$ cat src/rtl/qspi_flash_responder_if.sv
// Bus bundle between the QSPI controller side and the flash responder:
// the QSPI pins plus the responder's memory fetch port and status outputs.
`timescale 1ns/1ps
interface qspi_flash_responder_if #(
    parameter int MEM_AW = 16
);
    logic              spi_clk;
    logic              cs_n;
    logic [3:0]        io_in;
    logic [3:0]        io_out;
    logic [3:0]        io_oe;
    logic              mem_rd;
    logic [MEM_AW:0]   mem_addr;
    logic [7:0]        mem_rdata;
    logic              active_die;
    logic              cmd_err;

    modport master (
        output spi_clk, cs_n, io_in, mem_rdata,
        input  io_out, io_oe, mem_rd, mem_addr, active_die, cmd_err
    );

    modport slave (
        input  spi_clk, cs_n, io_in, mem_rdata,
        output io_out, io_oe, mem_rd, mem_addr, active_die, cmd_err
    );
endinterface

$ cat src/rtl/qspi_flash_responder.sv
// QSPI NOR-flash target: decodes 4-byte-address 1-1-1/1-1-2/1-1-4 reads and a
// die-select command, prefetches bytes from a memory port and shifts them out.
`timescale 1ns/1ps
module qspi_flash_responder #(
    parameter int MEM_AW       = 16,
    parameter int DUMMY_CYCLES = 8,
    parameter int SYNC_STAGES  = 2
) (
    input  logic                 system_clk,
    input  logic                 system_reset,
    qspi_flash_responder_if.slave bus
);
    localparam int SR_W = (MEM_AW > 8) ? MEM_AW : 8;

    typedef enum logic [2:0] {
        S_IDLE, S_CMD, S_ADDR, S_DIE, S_DUMMY, S_DATA, S_IGNORE
    } state_t;

    typedef enum logic [1:0] {LANE_1, LANE_2, LANE_4} lanes_t;

    logic [SYNC_STAGES-1:0] sclk_sync, cs_sync, io0_sync;
    logic sclk_prev, cs_prev;
    logic sclk_s, cs_s, io0_s, spi_rise, spi_fall, cs_fall;

    // Only io0 carries controller data for the supported command set.
    logic unused_io;
    assign unused_io = ^bus.io_in[3:1];

    always_ff @(posedge system_clk) begin
        if (system_reset) begin
            sclk_sync <= '0;
            cs_sync   <= '1;
            io0_sync  <= '0;
            sclk_prev <= 1'b0;
            cs_prev   <= 1'b1;
        end else begin
            sclk_sync[0] <= bus.spi_clk;
            cs_sync[0]   <= bus.cs_n;
            io0_sync[0]  <= bus.io_in[0];
            for (int unsigned i = 1; i < SYNC_STAGES; i++) begin
                sclk_sync[i] <= sclk_sync[i-1];
                cs_sync[i]   <= cs_sync[i-1];
                io0_sync[i]  <= io0_sync[i-1];
            end
            sclk_prev <= sclk_sync[SYNC_STAGES-1];
            cs_prev   <= cs_sync[SYNC_STAGES-1];
        end
    end

    assign sclk_s   = sclk_sync[SYNC_STAGES-1];
    assign cs_s     = cs_sync[SYNC_STAGES-1];
    assign io0_s    = io0_sync[SYNC_STAGES-1];
    assign spi_rise = sclk_s & ~sclk_prev;
    assign spi_fall = ~sclk_s & sclk_prev;
    assign cs_fall  = ~cs_s & cs_prev;

    state_t            state, state_n;
    lanes_t            lanes, lanes_n;
    logic [5:0]        cnt, cnt_n;
    logic [SR_W-2:0]   sr, sr_n;
    logic [SR_W-1:0]   sr_in;
    logic [MEM_AW-1:0] addr, addr_n, addr_inc;
    logic [7:0]        cur, cur_n, nxt, nxt_n, src;
    logic [2:0]        beat, beat_n, beat_last;
    logic              rd_pending, rd_pending_n;
    logic [3:0]        io_out_q, io_out_n, io_oe_q, io_oe_n;
    logic              mem_rd_q, mem_rd_n, die_q, die_n, cmd_err_q, cmd_err_n;
    logic [MEM_AW:0]   mem_addr_q, mem_addr_n;

    assign sr_in    = {sr, io0_s};
    assign addr_inc = addr + 1'b1;
    assign src      = (beat == 3'd0) ? nxt : cur;

    always_comb begin
        state_n      = state;
        lanes_n      = lanes;
        cnt_n        = cnt;
        sr_n         = sr;
        addr_n       = addr;
        cur_n        = cur;
        nxt_n        = nxt;
        beat_n       = beat;
        beat_last    = 3'd1;
        rd_pending_n = mem_rd_q;
        io_out_n     = io_out_q;
        io_oe_n      = io_oe_q;
        mem_rd_n     = 1'b0;
        mem_addr_n   = mem_addr_q;
        die_n        = die_q;
        cmd_err_n    = 1'b0;

        if (rd_pending) nxt_n = bus.mem_rdata;

        case (state)
            S_IDLE: begin
                if (cs_fall) begin
                    state_n = S_CMD;
                    cnt_n   = '0;
                end
            end
            S_CMD: begin
                if (spi_rise) begin
                    sr_n  = sr_in[SR_W-2:0];
                    cnt_n = cnt + 6'd1;
                    if (cnt == 6'd7) begin
                        cnt_n = '0;
                        case (sr_in[7:0])
                            8'h13: begin state_n = S_ADDR; lanes_n = LANE_1; end
                            8'h3C: begin state_n = S_ADDR; lanes_n = LANE_2; end
                            8'h6C: begin state_n = S_ADDR; lanes_n = LANE_4; end
                            8'hC2: state_n = S_DIE;
                            default: begin
                                state_n   = S_IGNORE;
                                cmd_err_n = 1'b1;
                            end
                        endcase
                    end
                end
            end
            S_ADDR: begin
                if (spi_rise) begin
                    sr_n  = sr_in[SR_W-2:0];
                    cnt_n = cnt + 6'd1;
                    if (cnt == 6'd31) begin
                        // First byte is fetched as soon as the address is complete.
                        cnt_n      = '0;
                        beat_n     = '0;
                        addr_n     = sr_in[MEM_AW-1:0];
                        mem_rd_n   = 1'b1;
                        mem_addr_n = {die_q, sr_in[MEM_AW-1:0]};
                        state_n    = (lanes == LANE_1 || DUMMY_CYCLES == 0) ? S_DATA : S_DUMMY;
                    end
                end
            end
            S_DIE: begin
                if (spi_rise) begin
                    cnt_n = cnt + 6'd1;
                    if (cnt == 6'd7) begin
                        die_n   = io0_s;
                        state_n = S_IGNORE;
                    end
                end
            end
            S_DUMMY: begin
                if (spi_rise) begin
                    cnt_n = cnt + 6'd1;
                    if (cnt == 6'(DUMMY_CYCLES - 1)) state_n = S_DATA;
                end
            end
            S_DATA: begin
                if (spi_fall) begin
                    case (lanes)
                        LANE_1: begin
                            io_out_n  = {2'b00, src[7], 1'b0};
                            io_oe_n   = 4'b0010;
                            cur_n     = {src[6:0], 1'b0};
                            beat_last = 3'd7;
                        end
                        LANE_2: begin
                            io_out_n  = {2'b00, src[7:6]};
                            io_oe_n   = 4'b0011;
                            cur_n     = {src[5:0], 2'b00};
                            beat_last = 3'd3;
                        end
                        default: begin
                            io_out_n  = src[7:4];
                            io_oe_n   = 4'b1111;
                            cur_n     = {src[3:0], 4'b0000};
                            beat_last = 3'd1;
                        end
                    endcase
                    beat_n = (beat == beat_last) ? 3'd0 : beat + 3'd1;
                    // Starting a byte from the prefetch buffer triggers the next fetch.
                    if (beat == 3'd0) begin
                        addr_n     = addr_inc;
                        mem_rd_n   = 1'b1;
                        mem_addr_n = {die_q, addr_inc};
                    end
                end
            end
            default: ;
        endcase

        if (cs_s) begin
            state_n  = S_IDLE;
            io_oe_n  = '0;
            io_out_n = '0;
            mem_rd_n = 1'b0;
        end
    end

    always_ff @(posedge system_clk) begin
        if (system_reset) begin
            state      <= S_IDLE;
            lanes      <= LANE_1;
            cnt        <= '0;
            sr         <= '0;
            addr       <= '0;
            cur        <= '0;
            nxt        <= '0;
            beat       <= '0;
            rd_pending <= 1'b0;
            io_out_q   <= '0;
            io_oe_q    <= '0;
            mem_rd_q   <= 1'b0;
            mem_addr_q <= '0;
            die_q      <= 1'b0;
            cmd_err_q  <= 1'b0;
        end else begin
            state      <= state_n;
            lanes      <= lanes_n;
            cnt        <= cnt_n;
            sr         <= sr_n;
            addr       <= addr_n;
            cur        <= cur_n;
            nxt        <= nxt_n;
            beat       <= beat_n;
            rd_pending <= rd_pending_n;
            io_out_q   <= io_out_n;
            io_oe_q    <= io_oe_n;
            mem_rd_q   <= mem_rd_n;
            mem_addr_q <= mem_addr_n;
            die_q      <= die_n;
            cmd_err_q  <= cmd_err_n;
        end
    end

    assign bus.io_out     = io_out_q;
    assign bus.io_oe      = io_oe_q;
    assign bus.mem_rd     = mem_rd_q;
    assign bus.mem_addr   = mem_addr_q;
    assign bus.active_die = die_q;
    assign bus.cmd_err    = cmd_err_q;
endmodule

$ cat src/flat_wrapper.sv
// flat-port wrapper written by rule: the top's interface ports become plain ports
module qspi_flash_responder_flat 
#(
    parameter int MEM_AW       = 16,
    parameter int DUMMY_CYCLES = 8,
    parameter int SYNC_STAGES  = 2
)
  (system_clk, system_reset, bus_spi_clk, bus_cs_n, bus_io_in, bus_mem_rdata, bus_io_out, bus_io_oe, bus_mem_rd, bus_mem_addr, bus_active_die, bus_cmd_err);
  qspi_flash_responder_if #(.MEM_AW(MEM_AW)) bus_i ();
  input  logic system_clk;
  input  logic system_reset;
  input wire logic [$bits(bus_i.spi_clk)-1:0] bus_spi_clk;
  input wire logic [$bits(bus_i.cs_n)-1:0] bus_cs_n;
  input wire logic [$bits(bus_i.io_in)-1:0] bus_io_in;
  input wire logic [$bits(bus_i.mem_rdata)-1:0] bus_mem_rdata;
  output wire logic [$bits(bus_i.io_out)-1:0] bus_io_out;
  output wire logic [$bits(bus_i.io_oe)-1:0] bus_io_oe;
  output wire logic [$bits(bus_i.mem_rd)-1:0] bus_mem_rd;
  output wire logic [$bits(bus_i.mem_addr)-1:0] bus_mem_addr;
  output wire logic [$bits(bus_i.active_die)-1:0] bus_active_die;
  output wire logic [$bits(bus_i.cmd_err)-1:0] bus_cmd_err;
  assign bus_i.spi_clk = bus_spi_clk;
  assign bus_i.cs_n = bus_cs_n;
  assign bus_i.io_in = bus_io_in;
  assign bus_i.mem_rdata = bus_mem_rdata;
  assign bus_io_out = bus_i.io_out;
  assign bus_io_oe = bus_i.io_oe;
  assign bus_mem_rd = bus_i.mem_rd;
  assign bus_mem_addr = bus_i.mem_addr;
  assign bus_active_die = bus_i.active_die;
  assign bus_cmd_err = bus_i.cmd_err;
  qspi_flash_responder #(.MEM_AW(MEM_AW), .DUMMY_CYCLES(DUMMY_CYCLES), .SYNC_STAGES(SYNC_STAGES)) u_core (.system_clk(system_clk), .system_reset(system_reset), .bus(bus_i));
endmodule
$ cat config.mk
export PLATFORM = ihp-sg13g2
export DESIGN_NAME = qspi_flash_responder_flat
export DESIGN_NICKNAME = d
export VERILOG_FILES = /design/src/rtl/qspi_flash_responder_if.sv /design/src/rtl/qspi_flash_responder.sv /design/src/flat_wrapper.sv
export SDC_FILE = /design/constraint.sdc
export NUM_CORES = 1
export LEC_CHECK = 0
export ABC_CLOCK_PERIOD_IN_PS = 1200
export BUFFER_PORTS_ARGS = -buffer_cell sg13g2_buf_2
export CORE_UTILIZATION = 45
export CTS_CLUSTER_DIAMETER = 40
export CTS_CLUSTER_SIZE = 8
export DETAILED_ROUTE_END_ITERATION = 6
export PLACE_DENSITY = 0.76
export SLEW_MARGIN = 15
export SYNTH_ARGS = -nofsm -noshare
export SYNTH_HDL_FRONTEND = slang
export SYNTH_SLANG_ARGS = --single-unit
$ cat constraint.sdc
create_clock -name system_clk -period 1.2 [get_ports system_clk]
set_clock_uncertainty 0.15 [all_clocks]
set_input_delay 0.12 -clock system_clk [delete_from_list [all_inputs] [get_ports system_clk]]
set_output_delay 0.12 -clock system_clk [all_outputs]
set_load 0.01 [all_outputs]
==> summary.txt, run 1 <==
Worst setup path
  • CP most frequent cell: sg13g2_o21ai_1
  • Critical path data arrival time: 1.43 ns
  • Crit-path cells: buf_1 -> nor2b_1 -> nand4_1 -> o21ai_1 -> buf_8 -> buf_16 -> o21ai_1 -> a21oi_1
  • Reg-to-reg endpoint: u_core.bus.mem_addr[2]$_SDFFE_PP0P_
  • Worst flop-to-flop path startpoint: u_core.state[0]$_SDFFE_PP0P_
  • Type of element launching the critical path: flop
  • Slowest library cell on the worst path: sg13g2_dfrbpq_1
  • Type of element capturing the critical path: flop
  • Setup slack of the worst register-to-register path: -0.19 ns
  • Critical-path maximum fanout: 7
  • Critical path type: flop to flop
  • Cell depth of the worst flop-to-flop path: 8
  • Biggest cell delay along the critical path: 0.20 ns
  • Data required time of the critical path: 1.24 ns

Timing
  • Minimum clock period: 1.386 ns
  • Slew margin rel.: 88.63%
  • Max-slew violation count: 0
  • Pins over their fanout limit: 1
  • Share of the clock period used by the worst path after layout: 115.5%
  • Upper clock frequency limit: 721.4 MHz
  • Final Setup Violations: 50
  • Unrepaired setup endpoints after global routing: yes
  • Final-report hold violation count: 0
  • Worst hold slack: 0.1194 ns
  • Measured slew at the worst slew-check pin: 0.2850 ns
  • PnR worst setup slack: -0.1862 ns

Clock network
  • Total CTS buffers: 17
  • TritonCTS clock tree: built
  • Master cell of the clock root buffer: sg13g2_buf_4
  • Number of buffers on the longest clock path: 2
  • Clock Latency Late Sink: 0.33 ns
  • H-Tree Level Count: 4
  • Clk sink count: 80
  • CTS clock-pin slew for the worst setup and hold paths: 0.03 ns

Global route
  • Number of antenna violations at the first check in global routing: 0
  • Wire length of the first global-routing pass: 27560 um
  • Global route overflow: 0
  • Vias in the first global route: 4445
  • GRT Total Usage: 8.111%
  • Pin count of the biggest net entering global routing: 17

Worst hold path
  • Hold Path Cell Cnt: 1
  • Worst hold path endpoint: u_core.sclk_sync[1]$_SDFF_PP0_
  • Hold Startpoint: u_core.sclk_sync[0]$_SDFF_PP0_
  • Class of the tightest hold or removal check: flop to flop

Routing
  • Post-route DRC violation count: 0
  • Post-detailed-route count of antenna-violating nets: 0
  • WL/cell: 21.87 um
  • Detailed-route vias per instance: 5.769
  • Iteration-0 DRC count of the detailed router: 242
  • Metal4 WL post-DR: 1028 um
  • DRT Metal2 WL: 9550 um
  • First-pass detailed-route iteration total: 5
  • Detailed-route via count: 4500
  • Final WL: 17060 um
  • Metal3 wire length: 6455 um

Floorplanning
  • Total core area: 0.01772 mm2
  • Width of the die: 169.6 um
  • Number of primary I/O pins: 44
  • Die Area: 0.02877 mm2
  • Row count: 35
  • Die H: 169.6 um
  • Initial Util: 46.02%
  • Tap Cells: 0

Placement
  • Count of buffers from port buffering: 40
  • Number of placed instances, taps included: 732
  • Detailed placement HPWL: 12500 um
  • Worst slack after detailed placement: -0.2468 ns
  • Final Wtd Congestion: 0.4403

Final layout
  • Filler Cell Count: 875
  • Nets: 798
  • Final non-filler cell total: 780
  • Ratio of cells with drive above 1 in the final layout: 20.77%
  • Util after Layout: 62.67%
  • Number of antenna diodes: 0
  • Layout area overhead: 36.18%

Outcome
  • Violated checks: fanout limit, setup timing
  • Status: finished, violations left

Power
  • Total leakage power: 490.1 nW
  • Worst ir drop on vdd: 5.417 mV
  • Power density relative to cell area: 488.7 mW/mm2
  • Total Power: 0.005427 W

Logic synthesis
  • Count of yosys warnings during synthesis: 1
  • Gate count after technology mapping: 525
  • Post-synthesis register bit count: 80
  • Sequential-to-total area share from yosys stat: 48.07%
  • Cell area after synthesis: 0.008154 mm2
  • Most common flop cell mapped by yosys: sg13g2_dfrbpq_1
  • Post-synthesis average cell area: 15.53 um2
  • Number of distinct library cells after synthesis: 35

Flow run
  • Max-capacitance violation count: 0
-- Yosys cell counts (5+ instances only) --
cell type         n  area share, %
sg13g2_dfrbpq_1  80             48
sg13g2_a21oi_1   69            7.7
sg13g2_nand2_1   48            4.3
sg13g2_o21ai_1   39            4.3
sg13g2_nor2_1    37            3.3
sg13g2_nand2b_1  32            3.6
sg13g2_buf_1     24            2.1
sg13g2_nor2b_1   24            2.7
sg13g2_nor3_1    20            2.2
sg13g2_inv_1     17            1.1
sg13g2_a22oi_1   16            2.1
sg13g2_mux2_1    16            3.6
sg13g2_or2_1     14            1.6
sg13g2_and2_1    11            1.2
sg13g2_buf_4     10            1.8
sg13g2_nand4_1   10            1.3
sg13g2_nand3_1    9            1.0
sg13g2_buf_2      8           0.89
sg13g2_nor4_1     7           0.93
sg13g2_and4_1     5           0.89
-- worst max-delay path by stage --
stage / startpoint / end / slack [ns] / cells after the start
3_3_place_gp: u_core.sclk_prev$_SDFF_PP0_ / u_core.bus.mem_addr[6]$_SDFFE_PP0P_ / -0.11 / 8
6_report: u_core.state[0]$_SDFFE_PP0P_ / u_core.bus.mem_addr[2]$_SDFFE_PP0P_ / -0.19 / 8
4_1_cts: u_core.cnt[0]$_SDFFE_PP0P_ / u_core.bus.mem_addr[2]$_SDFFE_PP0P_ / -0.15 / 7
2_1_floorplan: u_core.state[1]$_SDFFE_PP0P_ / u_core.bus.mem_addr[15]$_SDFFE_PP0P_ / -0.06 / 10
5_1_grt: u_core.state[0]$_SDFFE_PP0P_ / u_core.bus.mem_addr[4]$_SDFFE_PP0P_ / -0.25 / 9
3_5_place_dp: u_core.state[1]$_SDFFE_PP0P_ / u_core.bus.mem_addr[5]$_SDFFE_PP0P_ / -0.25 / 9
-- kinds of logic (layout without fill, tap and decap cells) --
family	after synthesis	count (layout)	share of synthesized area, %
compound gates	132	132	15.48
xor+xnor	1	1	0.1780
buf+inv	61	237	6.520
flops	80	80	48.07
mux	17	17	4.028
other cells	1	80	0.08901
simple gates	233	233	25.64
-- area by class of cell --
| type | count | area, um2 | share of cell area (%) |
|---|---|---|---|
| clock buffers | 17 | 391.9 | 3.529 |
| inverters | 17 | 96.16 | 0.8660 |
| multi-input cells | 383 | 3943 | 35.51 |
| flip-flops and latches | 80 | 3930 | 35.39 |
| tie cells | 80 | 580.6 | 5.229 |
| repair buffers | 203 | 2163 | 19.48 |
-- layout by cell type (no fill, tap or decap), types with 15 or more instances in the layout --
master | Yosys | routed
sg13g2_inv_1 | 17 | 15
sg13g2_nand2b_1 | 32 | 32
sg13g2_dfrbpq_1 | 80 | 74
sg13g2_nand2_1 | 48 | 41
sg13g2_buf_1 | 24 | 106
sg13g2_buf_2 | 8 | 57
sg13g2_nor2_1 | 37 | 30
sg13g2_a21oi_1 | 69 | 57
sg13g2_tiehi | 1 | 80
sg13g2_buf_8 | 2 | 36
sg13g2_a22oi_1 | 16 | 16
sg13g2_nor2b_1 | 24 | 23
sg13g2_o21ai_1 | 39 | 39
-- sequential cells by signal, indices dropped and copies added (netlist names), 3 cells and up --
| name | flops |
|---|---|
| u_core.cur | 7 |
| u_core.cnt | 6 |
| u_core.state | 3 |
| u_core.bus.io_oe | 3 |
| u_core.nxt | 8 |
| u_core.beat | 3 |
| u_core.bus.mem_addr | 17 |
| u_core.bus.io_out | 4 |
| u_core.sr | 15 |
-- critical path, delay by kind of cell, from the launching register on --
kind | cells | cell delay, ns
buf+inv | 3 | 0.34
simple gates | 2 | 0.30
compound gates | 3 | 0.25
flops | 1 | 0.20
-- power by group --
part           internal [W]  total (W)  switching (W)
sequential          0.00361    0.00361     0.00000375
combinational     0.0000564   0.000136      0.0000800
clock               0.00100    0.00168       0.000676
-- metrics by stage --
stage,TNS (ns),cell area [um2]
floorplan,-0.7221,8784
global placement,-2.684,9865
detailed placement,-4.239,9872
CTS,-3.433,10770
global route,-9.105,11100
finish,-4.694,11100
-- repair_timing --
action                                  in CTS  in global routing
pin swaps                                   25                 28
hold buffers                                12                  0
endpoints found under the hold margin       23                  0
gates resized for setup                     37                 52
setup buffers                               15                  7
endpoints found under the setup margin      60                 62
-- layer usage --
metal / GRT usage [%] / share of wire (%) / vias up
Metal1: - / - / 2312
Metal2: 22.47 / 56 / 1997
Metal3: 11.23 / 38 / 186
Metal4: 0.04760 / 6.0 / 5
Metal5: 0 / 0.12 / -
No activity file was read; power rests on OpenSTA's default activity.
==> run 2, diff against run 1 <==
- ABC_AREA: not set -> 1
- PLACE_DENSITY: 0.76 -> 0.77
==> run 2 against run 1 <==
Against the previous run:
- the flow still finishes with violations (fanout limit, setup timing)
- worst setup slack worse by 0.30 ns
- area after synthesis down 10%
- hold slack worse by 0.0049 ns
- largest cell class is now sequential cells
- largest power group unchanged
==> summary.txt, run 2 <==
Final layout
  • Number of antenna diodes: 0
  • Most common cell after layout, fill and taps aside: sg13g2_buf_1
  • Filler Cell Count: 677
  • Ratio of cells with drive above 1 in the final layout: 27.59%
  • Multi-input logic area: 0.003226 mm2
  • Seq. cell area: 0.003935 mm2
  • Layout area overhead: 52.93%
  • Util after Layout: 70.67%
  • Nets: 804
  • Leading cell types in the layout, fill and taps excluded: sg13g2_buf_1, sg13g2_tiehi, sg13g2_dfrbpq_1, sg13g2_buf_2, sg13g2_o21ai_1
  • Max FFs per register: 17

Logic synthesis
  • Fraction of synthesized cell area in xor and xnor cells: 0.5961%
  • Count of yosys warnings during synthesis: 1
  • Simple-gate share of the synthesized area: 19.45%
  • Cells taking the most area after synthesis: sg13g2_dfrbpq_1, sg13g2_a21oi_1, sg13g2_o21ai_1
  • Area leader, netlist: sg13g2_dfrbpq_1
  • Fraction of post-synthesis cell area in the top cell type by area: 53.65%
  • Mux share of post-synthesis cell area: 0%
  • Sequential-to-total area share from yosys stat: 53.65%
  • Most frequent cells after synthesis: sg13g2_dfrbpq_1, sg13g2_a21oi_1, sg13g2_o21ai_1, sg13g2_inv_1, sg13g2_nor2_1
  • Post-synthesis average cell area: 15.16 um2
  • Largest family of logic cells by synthesized area: simple AND/OR/NAND/NOR gates
  • Gate count after technology mapping: 482
  • Cell area after synthesis: 0.007305 mm2
  • Post-synthesis register bit count: 80
  • Most common flop cell mapped by yosys: sg13g2_dfrbpq_1
  • Most used standard cell by instance count after synthesis: sg13g2_dfrbpq_1
  • Compound-gate portion of the synthesized area: 19.10%
  • Number of distinct library cells after synthesis: 28

Floorplanning
  • Initial Util: 46.21%
  • Width of the die: 162.4 um
  • Die H: 162.4 um
  • Tap Cells: 0
  • Total core area: 0.01581 mm2
  • Number of primary I/O pins: 44
  • Row count: 33
  • Die Area: 0.02638 mm2

Worst setup path
  • Worst flop-to-flop path startpoint: u_core.bus.mem_addr[0]$_SDFFE_PP0P_
  • CP startpoint: u_core.bus.mem_addr[0]$_SDFFE_PP0P_
  • Critical path data arrival time: 1.75 ns
  • Critical path type: flop to flop
  • Type of element launching the critical path: flop
  • Reg-to-reg endpoint: u_core.bus.mem_addr[14]$_SDFFE_PP0P_
  • Data required time of the critical path: 1.26 ns
  • Setup slack of the worst register-to-register path: -0.48 ns
  • Critical-path maximum fanout: 4
  • Type of element capturing the critical path: flop
  • Setup crit end: u_core.bus.mem_addr[14]$_SDFFE_PP0P_
  • Cell depth of the worst flop-to-flop path: 9

Clock network
  • Clk sink count: 80
  • Clock Latency Late Sink: 0.34 ns
  • Number of buffers on the longest clock path: 2
  • Total CTS buffers: 17
  • CTS clock-pin slew for the worst setup and hold paths: 0.04 ns
  • TritonCTS clock tree: built
  • H-Tree Level Count: 4
  • Master cell of the clock root buffer: sg13g2_buf_4

Flow run
  • Max-capacitance violation count: 0

Timing
  • Upper clock frequency limit: 593.6 MHz
  • Minimum clock period: 1.685 ns
  • Max-slew violation count: 0
  • Pins over their fanout limit: 1
  • Measured slew at the worst slew-check pin: 0.2190 ns
  • Final Setup Violations: 46
  • Unrepaired setup endpoints after global routing: yes
  • Share of the clock period used by the worst path after layout: 140.4%
  • Slew margin rel.: 91.27%
  • PnR worst setup slack: -0.4847 ns
  • Final-report hold violation count: 0

Routing
  • Iteration-0 DRC count of the detailed router: 378
  • First-pass detailed-route iteration total: 5
  • Post-detailed-route count of antenna-violating nets: 0
  • WL/cell: 21.52 um
  • Detailed-route via count: 4417
  • Post-route DRC violation count: 0
  • Detailed-route vias per instance: 5.514
  • Final WL: 17240 um

Global route
  • Pin count of the biggest net entering global routing: 17
  • GRT Total Usage: 8.585%
  • Wire length of the first global-routing pass: 26140 um
  • Global route overflow: 0
  • Vias in the first global route: 4146
  • Number of antenna violations at the first check in global routing: 0

Power
  • Total leakage power: 382.5 nW
  • Power density relative to cell area: 510.2 mW/mm2
  • Worst ir drop on vdd: 13.72 mV

Worst hold path
  • Class of the tightest hold or removal check: flop to flop

Placement
  • Count of buffers from port buffering: 40
  • Detailed placement HPWL: 11220 um
  • Worst slack after detailed placement: -0.3681 ns
  • Final Wtd Congestion: 0.4785

Outcome
  • Violated checks: fanout limit, setup timing
  • Status: finished, violations left
==> run 2: report_power, final <==
group | internal [W] | switching [W]
clock | 0.00115 | 0.000755
combinational | 0.0000780 | 0.000109
sequential | 0.00361 | 0.00000356
total | 0.00483 | 0.000868
==> run 2: metrics by stage <==
| stage | setup TNS [ns] | total power, W | hold WS, ns | cells | cell area, um2 |
|---|---|---|---|---|---|
| final | -10.58 | 0.005700 | 0.1145 | 801 | 11170 |
| after global placement | -5.136 | 0.003766 | 0.09904 | 698 | 9094 |
| after CTS | -5.953 | 0.005700 | 0.1126 | 777 | 10540 |
| after detailed placement | -7.557 | 0.003770 | 0.1005 | 698 | 9094 |
| after floorplan | -2.829 | 0.003725 | 0.06013 | 561 | 7992 |
| after global routing | -15.54 | 0.005867 | 0.1295 | 801 | 11170 |
==> run 2: final cells by class <==
type | instances | share of cell area, %
clock buffer | 32 | 4.483
inverter | 62 | 3.541
timing repair buffer | 228 | 22.67
tie | 80 | 5.197
sequential | 80 | 35.23
multi-input combinational | 319 | 28.88
==> run 2: repair_timing <==
item                       CTS  global route
hold endpoints to repair    26             0
cloned                       0             0
pin swaps                   35            43
setup buffers               36            38
hold buffers                14             0
setup endpoints to repair   63            62
resized for setup           98            71
==> run 2: worst max-delay path, cell delays in order, from the launching register on <==
cell	delay, ns
sg13g2_dfrbpq_2	0.19
sg13g2_nand2_2	0.06
sg13g2_nor3_2	0.09
sg13g2_nand4_1	0.20
sg13g2_nor3_2	0.14
sg13g2_nand4_1	0.19
sg13g2_nor3_2	0.19
sg13g2_xor2_1	0.15
sg13g2_o21ai_1	0.14
sg13g2_a21oi_2	0.08
==> run 2: cells by family (layout without fill, tap and decap cells) <==
| group | Yosys count | after routing |
|---|---|---|
| AND/OR/NAND/NOR | 171 | 171 |
| buffers and inverters | 82 | 322 |
| other | 1 | 80 |
| XOR/XNOR | 3 | 3 |
| AO/OA/AOI/OAI | 145 | 145 |
| flip-flops | 80 | 80 |
==> run 2: how the worst min path moves through the flow <==
stage / startpoint / endpoint / slack [ns] / depth (start not counted)
2_1_floorplan: bus_io_in[0] / u_core.io0_sync[0]$_SDFF_PP0_ / 0.06 / 1
3_3_place_gp: u_core.sclk_sync[0]$_SDFF_PP0_ / u_core.sclk_sync[1]$_SDFF_PP0_ / 0.1 / 1
3_5_place_dp: u_core.sclk_sync[0]$_SDFF_PP0_ / u_core.sclk_sync[1]$_SDFF_PP0_ / 0.10 / 1
4_1_cts: u_core.sclk_sync[0]$_SDFF_PP0_ / u_core.sclk_sync[1]$_SDFF_PP0_ / 0.11 / 1
5_1_grt: u_core.sclk_sync[0]$_SDFF_PP0_ / u_core.sclk_sync[1]$_SDFF_PP0_ / 0.13 / 1
6_report: u_core.sclk_sync[0]$_SDFF_PP0_ / u_core.sclk_sync[1]$_SDFF_PP0_ / 0.11 / 1
==> run 2: metal layers <==
metal	routed length [um]	vias to the layer above	GRT usage (%)
Metal1	-	2232	-
Metal2	9536	1966	23.26
Metal3	6458	215	12.06
Metal4	1228	4	0.3610
Metal5	12	-	0
==> run 3, diff against run 2 <==
--- a/config.mk
+++ b/config.mk
@@ -14,3 +14,3 @@
 export DETAILED_ROUTE_END_ITERATION = 6
-export PLACE_DENSITY = 0.77
+export PLACE_DENSITY_LB_ADDON = 0.08
 export SLEW_MARGIN = 15
==> constraint.sdc (replaced) <==
create_clock -name system_clk -period 1.2 [get_ports system_clk]
set_clock_uncertainty 0.15 [all_clocks]
set_input_delay 0.24 -clock system_clk [delete_from_list [all_inputs] [get_ports system_clk]]
set_output_delay 0.24 -clock system_clk [all_outputs]
set_load 0.01 [all_outputs]
==> run 3 against run 2 <==
Against the previous run:
- the flow still finishes with violations (fanout limit, setup timing)
- power fell by 0.29%
- flip-flop and latch count is the same
- global-route usage decreased by 0.087 points
- combinational power is 6% lower
- largest power group unchanged
==> summary.txt, run 3 (same netlist as run 2, synthesis figures left out) <==
Floorplanning
  • Tap Cells: 0
  • Die Area: 0.02638 mm2
  • Row count: 33
  • Total core area: 0.01581 mm2
  • Number of primary I/O pins: 44
  • Width of the die: 162.4 um
  • Die H: 162.4 um
  • Initial Util: 46.21%

Timing
  • Share of the clock period used by the worst path after layout: 131.4%
  • Slew margin rel.: 91.41%
  • Measured slew at the worst slew-check pin: 0.2154 ns
  • Upper clock frequency limit: 634.0 MHz
  • Final setup TNS: -10.21 ns
  • PnR worst setup slack: -0.3772 ns
  • Max-slew violation count: 0
  • Unrepaired setup endpoints after global routing: yes
  • Final-report hold violation count: 0
  • Minimum clock period: 1.577 ns
  • Final Setup Violations: 61
  • Pins over their fanout limit: 1

Final layout
  • Nets: 815
  • Layout area overhead: 52.36%
  • Most common cell after layout, fill and taps aside: sg13g2_buf_1
  • Max FFs per register: 17
  • Leading cell types in the layout, fill and taps excluded: sg13g2_buf_1, sg13g2_tiehi, sg13g2_dfrbpq_1, sg13g2_buf_2, sg13g2_o21ai_1
  • Ratio of cells with drive above 1 in the final layout: 25.77%
  • Number of antenna diodes: 0
  • Final instance area: 0.01113 mm2

Clock network
  • Master cell of the clock root buffer: sg13g2_buf_4
  • H-Tree Level Count: 4
  • CTS clock-pin slew for the worst setup and hold paths: 0.04 ns
  • TritonCTS clock tree: built
  • Number of buffers on the longest clock path: 2
  • Total CTS buffers: 17
  • Clk sink count: 80
  • Clock Latency Late Sink: 0.34 ns

Placement
  • Placed cell area: 0.009206 mm2
  • Detailed placement HPWL: 11370 um
  • Final Wtd Congestion: 0.4707
  • Count of buffers from port buffering: 40

Routing
  • Post-detailed-route count of antenna-violating nets: 0
  • First-pass detailed-route iteration total: 4
  • Metal4 WL post-DR: 847 um
  • Final WL: 16520 um
  • Detailed-route via count: 4199
  • Post-route DRC violation count: 0
  • Detailed-route vias per instance: 5.178
  • DRT Metal2 WL: 9356 um
  • Highest metal layer used by the detailed router: Metal4
  • WL/cell: 20.37 um
  • Iteration-0 DRC count of the detailed router: 233
  • Metal3 wire length: 6313 um

Power
  • Psw: 0.0008652 W
  • Reg power frac: 63.6%
  • Power density relative to cell area: 510.6 mW/mm2
  • Cell internal pwr: 0.004818 W
  • Worst ir drop on vdd: 9.977 mV
  • Part of the total power dissipated in combinational logic: 3.1%
  • Switching portion of total power: 15.22%
  • Total leakage power: 369.4 nW
  • Total Power: 0.005683 W
  • Clock network fraction of total power: 33.3%

Global route
  • Vias in the first global route: 4082
  • GRT Total Usage: 8.498%
  • Wire length of the first global-routing pass: 25600 um
  • Number of antenna violations at the first check in global routing: 0
  • Global route overflow: 0
  • Pin count of the biggest net entering global routing: 17

Worst setup path
  • CP most frequent cell: sg13g2_nand2_2
  • Slowest library cell on the worst path: sg13g2_dfrbpq_2
  • Type of element capturing the critical path: flop
  • Critical-path maximum fanout: 5
  • Critical path data arrival time: 1.64 ns
  • Biggest cell delay along the critical path: 0.19 ns
  • Critical path type: flop to flop
  • Data required time of the critical path: 1.26 ns
  • Crit-path cells: nand2_2 -> inv_2 -> nand2_2 -> buf_8 -> nor4_2 -> nand2_2 -> nand3b_1 -> nand3_1 -> nor2_2 -> buf_1 -> nand2_1 -> a21oi_1
  • Type of element launching the critical path: flop

Flow run
  • Max-capacitance violation count: 0

Outcome
  • Violated checks: fanout limit, setup timing
  • Status: finished, violations left

Worst hold path
  • Class of the tightest hold or removal check: input port to flop
## run 3: layout make-up
type	instances	area [um2]
tie	80	580.6
inverter	62	373.8
timing repair buffer	239	2573
clock buffer	31	493.5
multi-input combinational	319	3172
fill	752	4678
sequential	80	3937
## run 3: repair_timing
| item | in CTS | in global routing |
|---|---|---|
| setup buffers | 54 | 40 |
| pin swaps | 25 | 38 |
| resized for setup | 75 | 65 |
| endpoints found under the setup margin | 63 | 66 |
| endpoints found under the hold margin | 13 | 0 |
| hold buffers | 12 | 0 |
## run 3: final timing paths
kind	end	slack, ns	cells after the start	from
worst max-delay path	u_core.state[0]$_SDFFE_PP0P_	-0.38	12	u_core.cnt[0]$_SDFFE_PP0P_
worst max register to register	u_core.state[0]$_SDFFE_PP0P_	-0.38	12	u_core.cnt[0]$_SDFFE_PP0P_
worst min register to register	u_core.io0_sync[1]$_SDFF_PP0_	0.11	1	u_core.io0_sync[0]$_SDFF_PP0_
worst min-delay path	u_core.bus.mem_addr[13]$_SDFFE_PP0P_	0.09	3	system_reset
## run 3: worst max-delay path, delay by kind of cell (launching register included)
kind	cells	cell delay (ns)
buffers and inverters	3	0.25
flip-flops	1	0.19
AO/OA/AOI/OAI	1	0.06
AND/OR/NAND/NOR	8	0.80
## run 3: power groups by stage
| stage | Sequential (W) | Combinational (W) | Clock, W |
|---|---|---|---|
| floorplan | 0.00365 | 0.0000748 | 0 |
| global placement | 0.00365 | 0.000120 | 0 |
| detailed placement | 0.00365 | 0.000123 | 0 |
| CTS | 0.00361 | 0.000157 | 0.00195 |
| global route | 0.00361 | 0.000196 | 0.00208 |
| finish | 0.00361 | 0.000176 | 0.00190 |
## run 3: through the flow
stage	hold slack [ns]	worst slack (ns)	cells	utilization (%)
after global routing	0.07961	-0.4840	811	70.41
after detailed placement	0.1023	-0.3060	704	58.24
final	0.08750	-0.3772	811	70.41
after global placement	0.09870	-0.2363	704	58.24
after floorplan	0.09636	-0.3417	561	-
after CTS	0.07720	-0.3194	793	67.38
## run 3: metal layers
metal / up-vias / track usage [%]
Metal5: - / 0
Metal4: 0 / 0.1375
Metal3: 124 / 12.11
Metal2: 1819 / 23.02
Metal1: 2256 / -
